**config.mk**
```make
export PLATFORM = ihp-sg13g2
export DESIGN_NAME = alu_rs_scheduler_flat
export DESIGN_NICKNAME = d
export VERILOG_FILES = /design/src/rtl/alu_rs_scheduler_pkg.sv /design/src/rtl/alu_rs_scheduler_if.sv /design/src/rtl/alu_rs_scheduler_age_matrix.sv /design/src/rtl/alu_rs_scheduler.sv /design/src/flat_wrapper.sv
export SDC_FILE = /design/constraint.sdc
export NUM_CORES = 1
export LEC_CHECK = 0
export BUFFER_PORTS_ARGS = -buffer_cell sg13g2_buf_2
export CORE_AREA = 18 18 81 84
export DETAILED_ROUTE_END_ITERATION = 10
export DIE_AREA = 0 0 99 102
export PLACE_DENSITY_LB_ADDON = 0.25
export SYNTH_ARGS = -nofsm -noshare
export SYNTH_HDL_FRONTEND = slang
export SYNTH_SLANG_ARGS = --single-unit
```
**constraint.sdc**
```tcl
create_clock -name clk -period 1.1 [get_ports clk]
set_input_delay 0.11 -clock clk [delete_from_list [all_inputs] [get_ports clk]]
set_output_delay 0.11 -clock clk [all_outputs]
set_load 0.005 [all_outputs]
```
**src/rtl/alu_rs_scheduler_pkg.sv**
```systemverilog
// Shared core constants and types for the ALU reservation station scheduler.
// Latency: n/a (types and constants only).
// Backpressure: n/a.
package alu_rs_scheduler_pkg;

  localparam int RS_ENTRIES = 4;  // ALU reservation station depth (power of two, 2..8)
  localparam int RS_CNT_W   = 2;  // occupancy counter is RS_CNT_W+1 bits wide
  localparam int ROB_TAG_W  = 6;  // reorder buffer tag width used by the rest of the core

  // Entry index; sized from RS_ENTRIES, so a scheduler built with a different
  // ENTRIES value must also change RS_ENTRIES here.
  typedef logic [$clog2(RS_ENTRIES)-1:0] rs_idx_t;

endpackage

```
**src/rtl/alu_rs_scheduler_if.sv**
```systemverilog
// Dispatch/issue handshake bundle between rename, the ALU RS entries and the scheduler.
// Latency: n/a (wires only).
// Backpressure: dispatchReady throttles rename; aluReady throttles issue.
// Ports: master = rename/ALU side (drives flush, dispatchValid, selectReq, aluReady);
//        slave  = scheduler (drives dispatchReady, writeReq, selected, execute, clear, occupancy).
interface alu_rs_scheduler_if
  import alu_rs_scheduler_pkg::*;
#(
  parameter int ENTRIES = RS_ENTRIES,
  parameter int CNT_W   = RS_CNT_W
) ();

  logic               flush;
  logic               dispatchValid;
  logic               dispatchReady;
  logic [ENTRIES-1:0] writeReq;
  logic [ENTRIES-1:0] selectReq;
  logic               aluReady;
  logic [ENTRIES-1:0] selected;
  logic               execute;
  logic               clear;
  logic [CNT_W:0]     occupancy;

  modport master (
    output flush, dispatchValid, selectReq, aluReady,
    input  dispatchReady, writeReq, selected, execute, clear, occupancy
  );

  modport slave (
    input  flush, dispatchValid, selectReq, aluReady,
    output dispatchReady, writeReq, selected, execute, clear, occupancy
  );

endinterface

```
**src/rtl/alu_rs_scheduler_age_matrix.sv**
```systemverilog
// Age matrix over RS entries plus combinational oldest-eligible pick.
// Latency: grant is combinational from eligible; matrix updates on the next posedge.
// Backpressure: none; the caller decides whether the grant is used.
// Ports: clk_i, reset_i (sync, high), flush_i, occupied_i (registered occupancy),
//        alloc_i (one-hot allocation), eligible_i, grant_o (one-hot oldest eligible).
module rs_age_matrix #(
  parameter int ENTRIES = 4
) (
  input  logic               clk_i,
  input  logic               reset_i,
  input  logic               flush_i,
  input  logic [ENTRIES-1:0] occupied_i,
  input  logic [ENTRIES-1:0] alloc_i,
  input  logic [ENTRIES-1:0] eligible_i,
  output logic [ENTRIES-1:0] grant_o
);

  // older_q[i][j] = 1: entry i was allocated before entry j.
  logic [ENTRIES-1:0][ENTRIES-1:0] older_q, older_d;

  // A new entry is younger than everything currently resident: its column is
  // rewritten from occupancy and its row cleared. Stale rows of freed entries
  // never matter because only occupied entries can be eligible.
  always_comb begin
    older_d = older_q;
    if (flush_i) begin
      older_d = '0;
    end else begin
      for (int k = 0; k < ENTRIES; k++) begin
        if (alloc_i[k]) begin
          for (int j = 0; j < ENTRIES; j++) begin
            older_d[j][k] = occupied_i[j];
            older_d[k][j] = 1'b0;
          end
        end
      end
    end
  end

  // Occupied entries form a total order, so exactly one eligible entry has no
  // older eligible peer.
  always_comb begin : pick
    logic blocked;
    blocked = 1'b0;
    grant_o = '0;
    for (int i = 0; i < ENTRIES; i++) begin
      blocked = 1'b0;
      for (int j = 0; j < ENTRIES; j++) begin
        if (eligible_i[j] && older_q[j][i]) blocked = 1'b1;
      end
      if (eligible_i[i] && !blocked) grant_o[i] = 1'b1;
    end
  end

  always_ff @(posedge clk_i) begin
    if (reset_i) older_q <= '0;
    else         older_q <= older_d;
  end

endmodule

```
**src/rtl/alu_rs_scheduler.sv**
```systemverilog
// ALU reservation station scheduler: free-slot allocation, oldest-first issue, occupancy, flush.
// Latency: writeReq/selected/execute combinational in the request cycle; state updates next posedge.
// Backpressure: dispatchReady low when full, flushing or in reset; no issue without aluReady.
// Ports: clk, reset (sync, high), rs (slave side of alu_rs_scheduler_if).
module alu_rs_scheduler
  import alu_rs_scheduler_pkg::*;
#(
  parameter int ENTRIES = RS_ENTRIES,
  parameter int CNT_W   = RS_CNT_W
) (
  input  logic                  clk,
  input  logic                  reset,
  alu_rs_scheduler_if.slave     rs
);

  localparam logic [CNT_W:0] FULL = (CNT_W+1)'(ENTRIES);
  localparam logic [CNT_W:0] ONE  = (CNT_W+1)'(1);

  logic [ENTRIES-1:0] occupied_q, occupied_d;
  logic [CNT_W:0]     occupancy_q, occupancy_d;
  logic               kill;
  logic               alloc, issue;
  logic               free_found;
  rs_idx_t            free_idx;
  logic [ENTRIES-1:0] alloc_oh, eligible, grant, issue_oh;

  // Reset and flush both squash every request in the same cycle.
  assign kill = reset | rs.flush;

  // Ready comes from registered occupancy only; a slot freed by this cycle's
  // issue is not offered until the next cycle.
  assign rs.dispatchReady = !kill && (occupancy_q < FULL);

  // Lowest-index free slot: scan high to low so the last hit wins.
  always_comb begin
    free_idx   = '0;
    free_found = 1'b0;
    for (int i = ENTRIES-1; i >= 0; i--) begin
      if (!occupied_q[i]) begin
        free_idx   = rs_idx_t'(i);
        free_found = 1'b1;
      end
    end
  end

  assign alloc = rs.dispatchValid && rs.dispatchReady && free_found;

  always_comb begin
    alloc_oh = '0;
    for (int i = 0; i < ENTRIES; i++) begin
      alloc_oh[i] = alloc && (free_idx == rs_idx_t'(i));
    end
  end

  // Uses registered occupancy, so an entry written this cycle cannot issue yet.
  assign eligible = occupied_q & rs.selectReq;

  rs_age_matrix #(.ENTRIES(ENTRIES)) u_age (
    .clk_i      (clk),
    .reset_i    (reset),
    .flush_i    (rs.flush),
    .occupied_i (occupied_q),
    .alloc_i    (alloc_oh),
    .eligible_i (eligible),
    .grant_o    (grant)
  );

  assign issue    = rs.aluReady && !kill && (|eligible);
  assign issue_oh = issue ? grant : '0;

  assign rs.writeReq  = alloc_oh;
  assign rs.selected  = issue_oh;
  assign rs.execute   = issue;
  assign rs.clear     = kill;
  assign rs.occupancy = occupancy_q;

  always_comb begin
    occupied_d  = (occupied_q & ~issue_oh) | alloc_oh;
    occupancy_d = occupancy_q;
    if (rs.flush) begin
      occupied_d  = '0;
      occupancy_d = '0;
    end else if (alloc && !issue) begin
      occupancy_d = occupancy_q + ONE;
    end else if (issue && !alloc) begin
      occupancy_d = occupancy_q - ONE;
    end
  end

  always_ff @(posedge clk) begin
    if (reset) begin
      occupied_q  <= '0;
      occupancy_q <= '0;
    end else begin
      occupied_q  <= occupied_d;
      occupancy_q <= occupancy_d;
    end
  end

endmodule

```
**src/flat_wrapper.sv**
```systemverilog
// flat-port wrapper written by rule: the top's interface ports become plain ports
module alu_rs_scheduler_flat import alu_rs_scheduler_pkg::*;
#(
  parameter int ENTRIES = RS_ENTRIES,
  parameter int CNT_W   = RS_CNT_W
)
  (clk, reset, rs_flush, rs_dispatchValid, rs_selectReq, rs_aluReady, rs_dispatchReady, rs_writeReq, rs_selected, rs_execute, rs_clear, rs_occupancy);
  alu_rs_scheduler_if #(.ENTRIES(ENTRIES), .CNT_W(CNT_W)) rs_i ();
  input  logic clk;
  input  logic reset;
  input wire logic [$bits(rs_i.flush)-1:0] rs_flush;
  input wire logic [$bits(rs_i.dispatchValid)-1:0] rs_dispatchValid;
  input wire logic [$bits(rs_i.selectReq)-1:0] rs_selectReq;
  input wire logic [$bits(rs_i.aluReady)-1:0] rs_aluReady;
  output wire logic [$bits(rs_i.dispatchReady)-1:0] rs_dispatchReady;
  output wire logic [$bits(rs_i.writeReq)-1:0] rs_writeReq;
  output wire logic [$bits(rs_i.selected)-1:0] rs_selected;
  output wire logic [$bits(rs_i.execute)-1:0] rs_execute;
  output wire logic [$bits(rs_i.clear)-1:0] rs_clear;
  output wire logic [$bits(rs_i.occupancy)-1:0] rs_occupancy;
  assign rs_i.flush = rs_flush;
  assign rs_i.dispatchValid = rs_dispatchValid;
  assign rs_i.selectReq = rs_selectReq;
  assign rs_i.aluReady = rs_aluReady;
  assign rs_dispatchReady = rs_i.dispatchReady;
  assign rs_writeReq = rs_i.writeReq;
  assign rs_selected = rs_i.selected;
  assign rs_execute = rs_i.execute;
  assign rs_clear = rs_i.clear;
  assign rs_occupancy = rs_i.occupancy;
  alu_rs_scheduler #(.ENTRIES(ENTRIES), .CNT_W(CNT_W)) u_core (.clk(clk), .reset(reset), .rs(rs_i));
endmodule
```
==> flow_metrics.py, run 1 <==
metrics = {
    "drt": {
        "drt_wl_total_um": 4560,
        "drc": 0,
        "viasPerCell": 5.62,
        "dr.pass1.iters": 4,
        "vias": 1123,
        "wire_per_inst_um": 22.8,
        "drtAntennaViolNets": 0,
        "drt-initial-drc-count": 143,
    },
    "power": {
        "power.density_nw_per_um2": 481,
        "power.leakage_nw": 99.6,
        "vdd_drop_max_v": 0.00382,
    },
    "placement": {
        "dp_cells": 170,
        "post-dp-hpwl_um": 3220,
        "dpl_cell_area_um2": 2300,
        "place.gp.congestion": 0.472,
        "dpl_worst_slack_ns": 0.0135,
        "portBuffers": 22,
    },
    "sta": {
        "fmax_mhz": 900,
        "rsz0062_at_grt": "yes",
        "clock_skew_ns": 0.0131,
        "setup_viol": 2,
        "drv_slew": 0,
        "slew_headroom_pct": 91.7,
        "drv_fanout": 0,
        "tightest_slew_ns": 0.207,
        "fin_crit_ns": 1.11,
        "timing.final.crit_share_pct": 101,
        "hold_viol_final": 0,
        "whs_ns": 0.126,
        "fin_ws_ns": -0.0106,
    },
    "cells_and_area": {
        "area_delta_synth_final_pct": 39.1,
        "layoutNonFillerInstCount": 200,
        "fillers": 216,
        "num_antenna_cells": 0,
        "final_area_um2": 2590,
        "num-nets-final": 210,
        "drive_gt1_share_pct": 27.5,
    },
    "grt": {
        "grt_pass1_vias": 1046,
        "grt_pass1_wl_um": 6870,
        "grt_usage_pct": 6.45,
        "antenna_found_initial": 0,
        "gr-total-overflow": 0,
        "grt_max_degree": 9,
    },
    "critical_path": {
        "critPathArrivalTime_ns": 1.19,
        "critPathLaunch": "u_core.rs.occupancy[2]$_SDFFE_PP0P_",
        "crit_path_start_kind": "register",
        "reg2reg_from": "u_core.rs.occupancy[2]$_SDFFE_PP0P_",
        "critPathKind": "register to register",
        "critPathMaxFanout": 5,
        "reg2reg_depth": 6,
        "worst_setup_path_end_kind": "register",
        "cp.required_ns": 1.18,
    },
    "run_status": {
        "outcome": "finished, violations left",
        "violations": "negative setup slack",
    },
    "logic_synthesis": {
        "synth.distinct_cells": 26,
        "yosys-top-cells-area": "dfrbpq_1 50%, nand2_1 7.4%, and2_1 4.9%",
        "synthesis.area_um2": 1870,
        "synth_largest_area_cell": "dfrbpq_1",
        "netlist.area_leader.share_pct": 49.9,
        "ys_ff_latch": 19,
        "yosys_warnings": 1,
        "syn_area_per_cell_um2": 16.1,
        "ys_seq_area_share_pct": 49.9,
        "postSynthCellCount": 116,
    },
    "die": {
        "fp.dieW_um": 99,
        "die_area_um2": 10100,
        "nWellTaps": 0,
        "die_y_um": 102,
        "top_level_ports": 23,
        "initial_utilization_pct": 46.5,
        "rows": 17,
        "core_um2": 4010,
    },
    "clocking": {
        "clock-sinks": 19,
        "cts_buffer_depth": 2,
        "htree_levels": 2,
        "clockRootBuffer": "buf_2",
        "postCtsHoldBufs": 0,
        "cts_tree": "built",
        "cts_made_buffers": 5,
        "path_clk_slew_ns": 0.07,
        "insertion_delay_ns": 0.20,
    },
    "min_path": {
        "hp-start": "rs_dispatchValid",
        "min_path_cells": 3,
        "hold_class": "primary input to register",
    },
    "job": {
        "drv_cap": 0,
    },
}
[placed cells by master, fill, tap and decap left out]
| cell | Yosys | routed |
|---|---|---|
| nand4_1 | 3 | 3 |
| nand2b_1 | 1 | 1 |
| xnor2_1 | 2 | 2 |
| dfrbpq_1 | 19 | 14 |
| o21ai_1 | 7 | 7 |
| nor4_2 | 1 | 1 |
| and2_2 | 0 | 1 |
| mux2_2 | 1 | 1 |
| nor2_1 | 6 | 6 |
| buf_2 | 2 | 35 |
| nor3_1 | 2 | 2 |
| nor3_2 | 2 | 2 |
| inv_2 | 0 | 1 |
| a21oi_2 | 0 | 1 |
| buf_1 | 1 | 30 |
| dfrbpq_2 | 0 | 5 |
| mux2_1 | 3 | 3 |
| inv_1 | 8 | 7 |
| and2_1 | 10 | 9 |
| or4_1 | 2 | 2 |
| or2_1 | 1 | 1 |
| buf_8 | 0 | 1 |
| nand2_1 | 19 | 18 |
| a21oi_1 | 9 | 8 |
| nand3_1 | 4 | 4 |
| a22oi_1 | 4 | 4 |
| inv_4 | 0 | 1 |
| buf_4 | 0 | 2 |
| and4_1 | 5 | 5 |
| tiehi | 1 | 19 |
| nor2b_2 | 0 | 1 |
| nand2_2 | 0 | 1 |
| and3_2 | 0 | 1 |
| nor2_2 | 1 | 1 |
[final timing paths]
| check | to | slack (ns) |
|---|---|---|
| worst max register to register | u_core.u_age.older_q[8]$_SDFFE_PP0P_ | -0.01 |
| worst max-delay path | u_core.u_age.older_q[8]$_SDFFE_PP0P_ | -0.01 |
| worst min register to register | u_core.u_age.older_q[2]$_SDFFE_PP0P_ | 0.30 |
| worst min-delay path | u_core.occupied_q[0]$_SDFF_PP0_ | 0.13 |
[power by group]
group	switching (mW)	internal [mW]	total [mW]
Combinational	0.0406	0.0261	0.0667
Sequential	0.00239	0.932	0.935
Clock	0.154	0.0932	0.247
[routing by layer]
metal,global-route usage (%),share of wire (%),wire [um],vias up
Metal2,16.8,54,2440,506
Metal4,0.141,7.0,318,0
Metal1,-,-,-,565
Metal3,9.55,39,1800,52
Metal5,0,0,0,-
[final cells by class]
| cell class | count | area (um2) | share of cell area [%] |
|---|---|---|---|
| Multi-Input combinational cell | 85 | 873 | 33.6 |
| Tie cell | 19 | 138 | 5.31 |
| Inverter | 8 | 50.8 | 1.96 |
| Sequential cell | 19 | 940 | 36.2 |
| Clock inverter | 1 | 5.44 | 0.210 |
| Timing Repair Buffer | 63 | 543 | 20.9 |
| Clock buffer | 5 | 45.4 | 1.75 |
[repair_timing]
item / CTS / global route
pin swaps: 7 / 13
endpoints found under the setup margin: 9 / 13
hold endpoints to repair: 0 / 0
resized for setup: 8 / 12
setup buffers: 10 / 15
[cells by family after synthesis]
group / after synthesis / synth area share, %
AOI/OAI and AO/OA: 20 / 10.1
xor gates and xnor gates: 2 / 1.56
buffers and inverters: 11 / 3.70
DFF: 19 / 49.9
muxes: 4 / 3.99
other: 1 / 0.389
and+or+nand+nor: 59 / 30.4
[critical path, cell delays in order (launching register included)]
cell and delay, ns:
dfrbpq_2 0.20, nor3_2 0.15, nand2_2 0.13, or2_1 0.18, buf_2 0.11, mux2_1 0.14, and2_1 0.08
[synthesized netlist by cell type, drive strengths merged]
| cell | n |
|---|---|
| xnor2 | 2 |
| dfrbpq | 19 |
| or4 | 2 |
| nor2 | 7 |
| o21ai | 7 |
| and2 | 10 |
| and3 | 1 |
| buf | 3 |
| or2 | 1 |
| nand2b | 1 |
| a21oi | 9 |
| and4 | 5 |
| a22oi | 4 |
| nand3 | 4 |
| inv | 8 |
| mux2 | 4 |
| nor3 | 4 |
| nor2b | 1 |
| nand2 | 19 |
| nand4 | 3 |
| tiehi | 1 |
| nor4 | 1 |
[state kept, by name, indices dropped and copies added, names as in the netlist]
| register | count |
|---|---|
| u_core.occupied_q | 4 |
| u_core.rs.occupancy | 3 |
| u_core.u_age.older_q | 12 |
[metrics by stage]
| step | TNS, ns | total power, mW | util, % |
|---|---|---|---|
| floorplan | 0 | 0.980 | - |
| global placement | 0 | 1.01 | 57.4 |
| detailed placement | 0 | 1.01 | 57.4 |
| CTS | 0 | 1.25 | 61.2 |
| global route | -0.706 | 1.29 | 64.7 |
| finish | -0.0146 | 1.25 | 64.7 |
(Power assumes the default switching activity.)
==> inputs of run 2 (changes only) <==
--- a/config.mk
+++ b/config.mk
@@ -5,10 +5,11 @@
 export SDC_FILE = /design/constraint.sdc
 export NUM_CORES = 1
 export LEC_CHECK = 0
-export BUFFER_PORTS_ARGS = -buffer_cell sg13g2_buf_2
+export BUFFER_PORTS_ARGS = -buffer_cell sg13g2_buf_4
 export CORE_AREA = 18 18 81 84
 export DETAILED_ROUTE_END_ITERATION = 10
 export DIE_AREA = 0 0 99 102
+export GPL_TIMING_DRIVEN = 0
 export PLACE_DENSITY_LB_ADDON = 0.25
 export SYNTH_ARGS = -nofsm -noshare
 export SYNTH_HDL_FRONTEND = slang
==> run 2 against run 1 <==
  * The flow still finishes with violations (negative setup slack)
  * Die area did not move
  * Wire length rose by 11%
  * Worst hold slack got worse by 0.012 ns
  * First-iteration DRC count rose by 12%
==> flow_metrics.py, run 2 (synthesis gave the netlist of run 1 again) <==
metrics = {
    "sta": {
        "tightest_slew_ns": 0.233,
        "drv_slew": 0,
        "rsz0062_at_grt": "yes",
        "hold_viol_final": 0,
        "fin_ws_ns": -0.0475,
        "slew_headroom_pct": 90.7,
        "fin_tns_setup_ns": -0.153,
        "drv_fanout": 0,
        "setup_viol": 8,
        "timing.final.crit_share_pct": 104,
        "fin_crit_ns": 1.15,
        "fmax_mhz": 871,
        "clock_skew_ns": 0.00709,
    },
    "clocking": {
        "insertion_delay_ns": 0.20,
        "cts_made_buffers": 5,
        "clock-sinks": 19,
        "clockRootBuffer": "buf_2",
        "cts_tree": "built",
        "cts_buffer_depth": 2,
        "path_clk_slew_ns": 0.06,
        "htree_levels": 2,
    },
    "drt": {
        "wire_per_inst_um": 23.7,
        "drt_wl_total_um": 5080,
        "dr.pass1.iters": 4,
        "viasPerCell": 5.63,
        "drc": 0,
        "vias": 1205,
        "drt-initial-drc-count": 160,
        "drtAntennaViolNets": 0,
    },
    "cells_and_area": {
        "largest_reg_flops": 12,
        "num_antenna_cells": 0,
        "area_delta_synth_final_pct": 54.2,
        "final_common_cell": "buf_1",
        "drive_gt1_share_pct": 29.9,
        "layout_common_cells": "40 x buf_1, 20 x buf_4, 19 x tiehi",
        "fillers": 195,
        "layoutNonFillerInstCount": 214,
        "num-nets-final": 224,
        "top_register": "u_core.u_age.older_q",
    },
    "critical_path": {
        "critical_path.most_common_cell": "buf_2",
        "critPathKind": "register to register",
        "reg2reg_depth": 7,
        "cp.required_ns": 1.18,
        "critPathMaxStageDelay_ns": 0.20,
        "worstPathCellList": "nor3_2 > buf_2 > nand4_1 > buf_2 > buf_8 > mux2_2 > and2_1",
        "slowest_stage": "dfrbpq_2",
        "worst_setup_path_end_kind": "register",
        "critPathMaxFanout": 4,
        "crit_buf_inv": 3,
        "cpLargestDelayFamily": "buffers and inverters",
        "critPathArrivalTime_ns": 1.23,
        "crit_path_start_kind": "register",
        "cp_num_cells": 7,
    },
    "run_status": {
        "outcome": "finished, violations left",
        "violations": "negative setup slack",
    },
    "die": {
        "nWellTaps": 0,
        "top_level_ports": 23,
        "die_y_um": 102,
        "fp.dieW_um": 99,
        "initial_utilization_pct": 46.5,
        "core_um2": 4010,
        "die_area_um2": 10100,
        "rows": 17,
    },
    "power": {
        "power.density_nw_per_um2": 443,
        "power.leakage_nw": 89.5,
        "vdd_drop_max_v": 0.00485,
    },
    "placement": {
        "dp_cells": 158,
        "portBuffers": 22,
        "place.gp.congestion": 0.471,
        "post-dp-hpwl_um": 2990,
    },
    "job": {
        "drv_cap": 0,
    },
    "min_path": {
        "min_path_cells": 3,
        "hold_class": "primary input to register",
    },
    "grt": {
        "grt_usage_pct": 6.63,
        "gr-total-overflow": 0,
        "grt_max_degree": 9,
        "grt_pass1_wl_um": 6990,
        "grt_pass1_vias": 1065,
        "antenna_found_initial": 0,
    },
}
-- run 2: cell count changes in the layout (fill, tap and decap cells not counted), moves of 3 or more --
cell and change:
and2_1 -3, and2_2 +3, buf_1 +10, buf_2 -18
buf_4 +18, buf_8 +4
-- run 2: report_power, final --
| group | total, mW | internal (mW) | switching, mW |
|---|---|---|---|
| clock network | 0.250 | 0.0932 | 0.157 |
| registers | 0.934 | 0.932 | 0.00214 |
| logic | 0.0902 | 0.0446 | 0.0456 |
| total | 1.27 | 1.07 | 0.204 |
-- run 2: worst register-to-register path, stage delays in order (launching register included) --
cell and delay [ns]:
dfrbpq_2 0.20, nor3_2 0.10, buf_2 0.13, nand4_1 0.14
buf_2 0.15, buf_8 0.09, mux2_2 0.14, and2_1 0.08
-- run 2: final cells by class --
type	instances	area, um2	share of cell area, %
inverter	8	54.4	1.89
tie	19	138	4.79
sequential	19	940	32.7
timing repair buffer	76	800	27.8
clock buffer	5	45.4	1.58
clock inverter	1	5.44	0.189
multi-input combinational	85	885	30.8
buffer	1	7.26	0.252
-- run 2: through the flow --
step                setup slack [ns]  instance area, um2  util [%]  power (mW)  hold WS [ns]
finish                       -0.0475                2880      71.7        1.27         0.115
global route                  -0.121                2880      71.7        1.32        0.0849
CTS                        0.0000270                2560      63.9        1.26         0.107
detailed placement            -0.214                2330      58.1        1.02         0.285
global placement              -0.149                2320      57.7        1.01         0.280
floorplan                     0.0316                2000         -       0.980         0.233
-- run 2: metal layers --
metal	vias up	global-route usage, %	routed length (um)
Metal1	594	-	-
Metal2	528	17.2	2590
Metal3	80	9.03	1860
Metal4	3	1.27	599
Metal5	-	0	26
-- run 2: final timing paths --
kind	start	end	slack (ns)
worst min register to register	u_core.u_age.older_q[6]$_SDFFE_PP0P_	u_core.u_age.older_q[6]$_SDFFE_PP0P_	0.31
worst max-delay path	u_core.rs.occupancy[2]$_SDFFE_PP0P_	u_core.u_age.older_q[9]$_SDFFE_PP0P_	-0.05
worst min-delay path	rs_dispatchValid	u_core.occupied_q[0]$_SDFF_PP0_	0.11
worst max register to register	u_core.rs.occupancy[2]$_SDFFE_PP0P_	u_core.u_age.older_q[9]$_SDFFE_PP0P_	-0.05
-- run 2: repair_timing --
| item | in CTS | in global routing |
|---|---|---|
| resized for setup | 16 | 19 |
| hold buffers | 0 | 0 |
| setup endpoints to repair | 26 | 16 |
| pin swaps | 14 | 8 |
| setup buffers | 22 | 31 |
==> inputs of run 3 (changes only) <==
--- a/config.mk
+++ b/config.mk
@@ -7,10 +7,12 @@
 export LEC_CHECK = 0
 export BUFFER_PORTS_ARGS = -buffer_cell sg13g2_buf_4
 export CORE_AREA = 18 18 81 84
+export CTS_BUF_LIST = sg13g2_buf_16
 export DETAILED_ROUTE_END_ITERATION = 10
 export DIE_AREA = 0 0 99 102
 export GPL_TIMING_DRIVEN = 0
 export PLACE_DENSITY_LB_ADDON = 0.25
+export SKIP_LAST_GASP = 1
 export SYNTH_ARGS = -nofsm -noshare
 export SYNTH_HDL_FRONTEND = slang
 export SYNTH_SLANG_ARGS = --single-unit
==> run 3 against run 2 <==
  * The run still ends with negative setup slack unresolved
  * Final cell count is 3.3% lower
  * Clock skew fell by 0.0057 ns
  * Worst hold slack improved by 0.077 ns
  * Sequential power grew 1%
  * Global-route usage is 0.39 points lower
  * Non-clock buffer count shrank 7
  * Clock power grew to 3.6 times the previous value
  * Fmax rose by 1.3%
==> flow_metrics.py, run 3 (synthesis gave the netlist of run 1 again) <==
metrics = {
    "power": {
        "p_switching_uw": 280,
        "power_mw": 1.93,
        "p_int_mw": 1.65,
        "power.leakage_nw": 91.9,
        "power.share.clock_pct": 46.6,
        "power.density_nw_per_um2": 651,
        "power_frac_comb_pct": 4.3,
        "vdd_drop_max_v": 0.00518,
        "seq_power_share_pct": 49.1,
        "p_sw_share_pct": 14.5,
    },
    "critical_path": {
        "critPathArrivalTime_ns": 1.15,
        "critical_path.most_common_cell": "buf_2",
        "r2r-end": "u_core.u_age.older_q[9]$_SDFFE_PP0P_",
        "slowest_stage": "dfrbpq_2",
        "critPathMaxStageDelay_ns": 0.19,
        "worstPathCellList": "nor3_2 > buf_2 > nand4_1 > buf_2 > buf_8 > mux2_2 > and2_1",
        "critPathKind": "register to register",
        "rrSetupSlack_ns": -0.03,
        "reg2reg_depth": 7,
        "cp.required_ns": 1.12,
        "worst_setup_path_end_kind": "register",
        "critPathMaxFanout": 5,
        "reg2reg_from": "u_core.rs.occupancy[2]$_SDFFE_PP0P_",
        "crit_path_start_kind": "register",
    },
    "sta": {
        "fmax_mhz": 882,
        "hold_viol_final": 0,
        "timing.final.crit_share_pct": 103,
        "drv_slew": 0,
        "fin_ws_ns": -0.0332,
        "slew_headroom_pct": 91.9,
        "fin_crit_ns": 1.13,
        "drv_fanout": 0,
        "tightest_slew_ns": 0.202,
        "setup_viol": 7,
        "rsz0062_at_grt": "yes",
        "clock_skew_ns": 0.00144,
        "whs_ns": 0.192,
    },
    "drt": {
        "drt_wl_total_um": 4660,
        "wl_metal3_um": 1800,
        "vias": 1109,
        "drtAntennaViolNets": 0,
        "wire_per_inst_um": 22.5,
        "drt-initial-drc-count": 151,
        "wl_metal2_um": 2540,
        "dr.pass1.iters": 4,
        "drc": 0,
        "viasPerCell": 5.36,
        "wl_metal4_um": 322,
    },
    "min_path": {
        "hp-start": "rs_dispatchValid",
        "min_path_cells": 3,
        "min_to": "u_core.occupied_q[0]$_SDFF_PP0_",
        "hold_class": "primary input to register",
    },
    "die": {
        "rows": 17,
        "die_y_um": 102,
        "die_area_um2": 10100,
        "fp.dieW_um": 99,
        "top_level_ports": 23,
        "nWellTaps": 0,
        "initial_utilization_pct": 46.5,
        "core_um2": 4010,
    },
    "clocking": {
        "path_clk_slew_ns": 0.02,
        "insertion_delay_ns": 0.13,
        "cts_tree": "built",
        "clockRootBuffer": "buf_16",
        "cts_buffer_depth": 2,
        "htree_levels": 2,
        "cts_made_buffers": 5,
        "clock-sinks": 19,
    },
    "run_status": {
        "outcome": "finished, violations left",
        "violations": "negative setup slack",
    },
    "grt": {
        "grt_usage_pct": 6.25,
        "grt_pass1_vias": 969,
        "grt_max_degree": 9,
        "gr-total-overflow": 0,
        "grt_pass1_wl_um": 6650,
        "antenna_found_initial": 0,
    },
    "cells_and_area": {
        "final_common_cell": "buf_1",
        "num_antenna_cells": 0,
        "drive_gt1_share_pct": 28.5,
        "layout_common_cells": "37 x buf_1, 23 x buf_4, 19 x tiehi",
        "fillers": 169,
        "largest_reg_flops": 12,
        "final_core_util_pct": 73.8,
        "area_delta_synth_final_pct": 58.6,
        "multiInputGateArea_um2": 878,
        "final_area_um2": 2960,
        "top_register": "u_core.u_age.older_q",
        "num-nets-final": 217,
        "seqCellArea_um2": 940,
    },
    "job": {
        "drv_cap": 0,
    },
    "placement": {
        "dpl_cell_area_um2": 2330,
        "portBuffers": 22,
        "dpl_worst_slack_ns": -0.214,
        "place.gp.congestion": 0.471,
        "post-dp-hpwl_um": 2990,
    },
}
-- run 3: changes by cell type in the layout (fill, tap and decap cells not counted) --
cell,previous run,this run
a21oi_1,7,9
buf_8,5,2
inv_2,0,2
buf_4,20,23
nor2_1,6,5
inv_4,2,0
nor2_2,1,2
a21oi_2,2,0
buf_16,0,5
buf_1,40,37
buf_2,17,8
-- run 3: metrics by stage --
| step | setup TNS, ns | cells |
|---|---|---|
| detailed placement | -1.61 | 158 |
| global placement | -0.733 | 156 |
| global route | -0.763 | 207 |
| finish | -0.121 | 207 |
| CTS | 0 | 175 |
| floorplan | 0 | 134 |
-- run 3: how the worst max path moves through the flow --
stage	depth (start not counted)	start	endpoint
after global placement	4	u_core.rs.occupancy[2]$_SDFFE_PP0P_	u_core.u_age.older_q[9]$_SDFFE_PP0P_
after CTS	5	u_core.rs.occupancy[2]$_SDFFE_PP0P_	u_core.rs.occupancy[1]$_SDFFE_PP0P_
after detailed placement	5	u_core.rs.occupancy[2]$_SDFFE_PP0P_	u_core.u_age.older_q[13]$_SDFFE_PP0P_
after floorplan	6	u_core.rs.occupancy[2]$_SDFFE_PP0P_	u_core.rs.occupancy[1]$_SDFFE_PP0P_
final	7	u_core.rs.occupancy[2]$_SDFFE_PP0P_	u_core.u_age.older_q[9]$_SDFFE_PP0P_
after global routing	7	u_core.rs.occupancy[2]$_SDFFE_PP0P_	u_core.u_age.older_q[9]$_SDFFE_PP0P_
-- run 3: what timing repair did --
action | 4_1_cts | 5_1_grt
hold buffers | 0 | 0
setup endpoints to repair | 24 | 18
gates cloned | 0 | 0
resized for setup | 11 | 15
pin swaps | 11 | 13
setup buffers | 13 | 33
-- run 3: area by class of cell --
class / count / share of cell area (%)
Clock buffer: 5 / 7.67
Timing Repair Buffer: 69 / 24.2
Buffer: 1 / 0.245
Multi-Input combinational cell: 85 / 29.7
Tie cell: 19 / 4.66
Clock inverter: 1 / 0.184
Sequential cell: 19 / 31.8
Inverter: 8 / 1.60
-- run 3: power by group through the flow --
stage	clock network, mW	registers [mW]	logic, mW
floorplan	0	0.949	0.0302
global placement	0	0.950	0.0620
detailed placement	0	0.950	0.0652
CTS	0.904	0.945	0.0685
global route	0.944	0.945	0.0896
finish	0.898	0.945	0.0825
-- run 3: metal layers --
layer   vias up  global-route usage [%]  part of all wire (%)
Metal3       51                    8.73                    39
Metal4        0                       0                   6.9
Metal2      480                    17.1                    54
Metal5        -                       0                     0
Metal1      578                       -                     -
-- run 3: critical path, delay by kind of cell, from the launching register on --
family | cells | cell delay [ns]
muxes | 1 | 0.14
DFF | 1 | 0.19
buffers and inverters | 3 | 0.35
and+or+nand+nor | 3 | 0.34
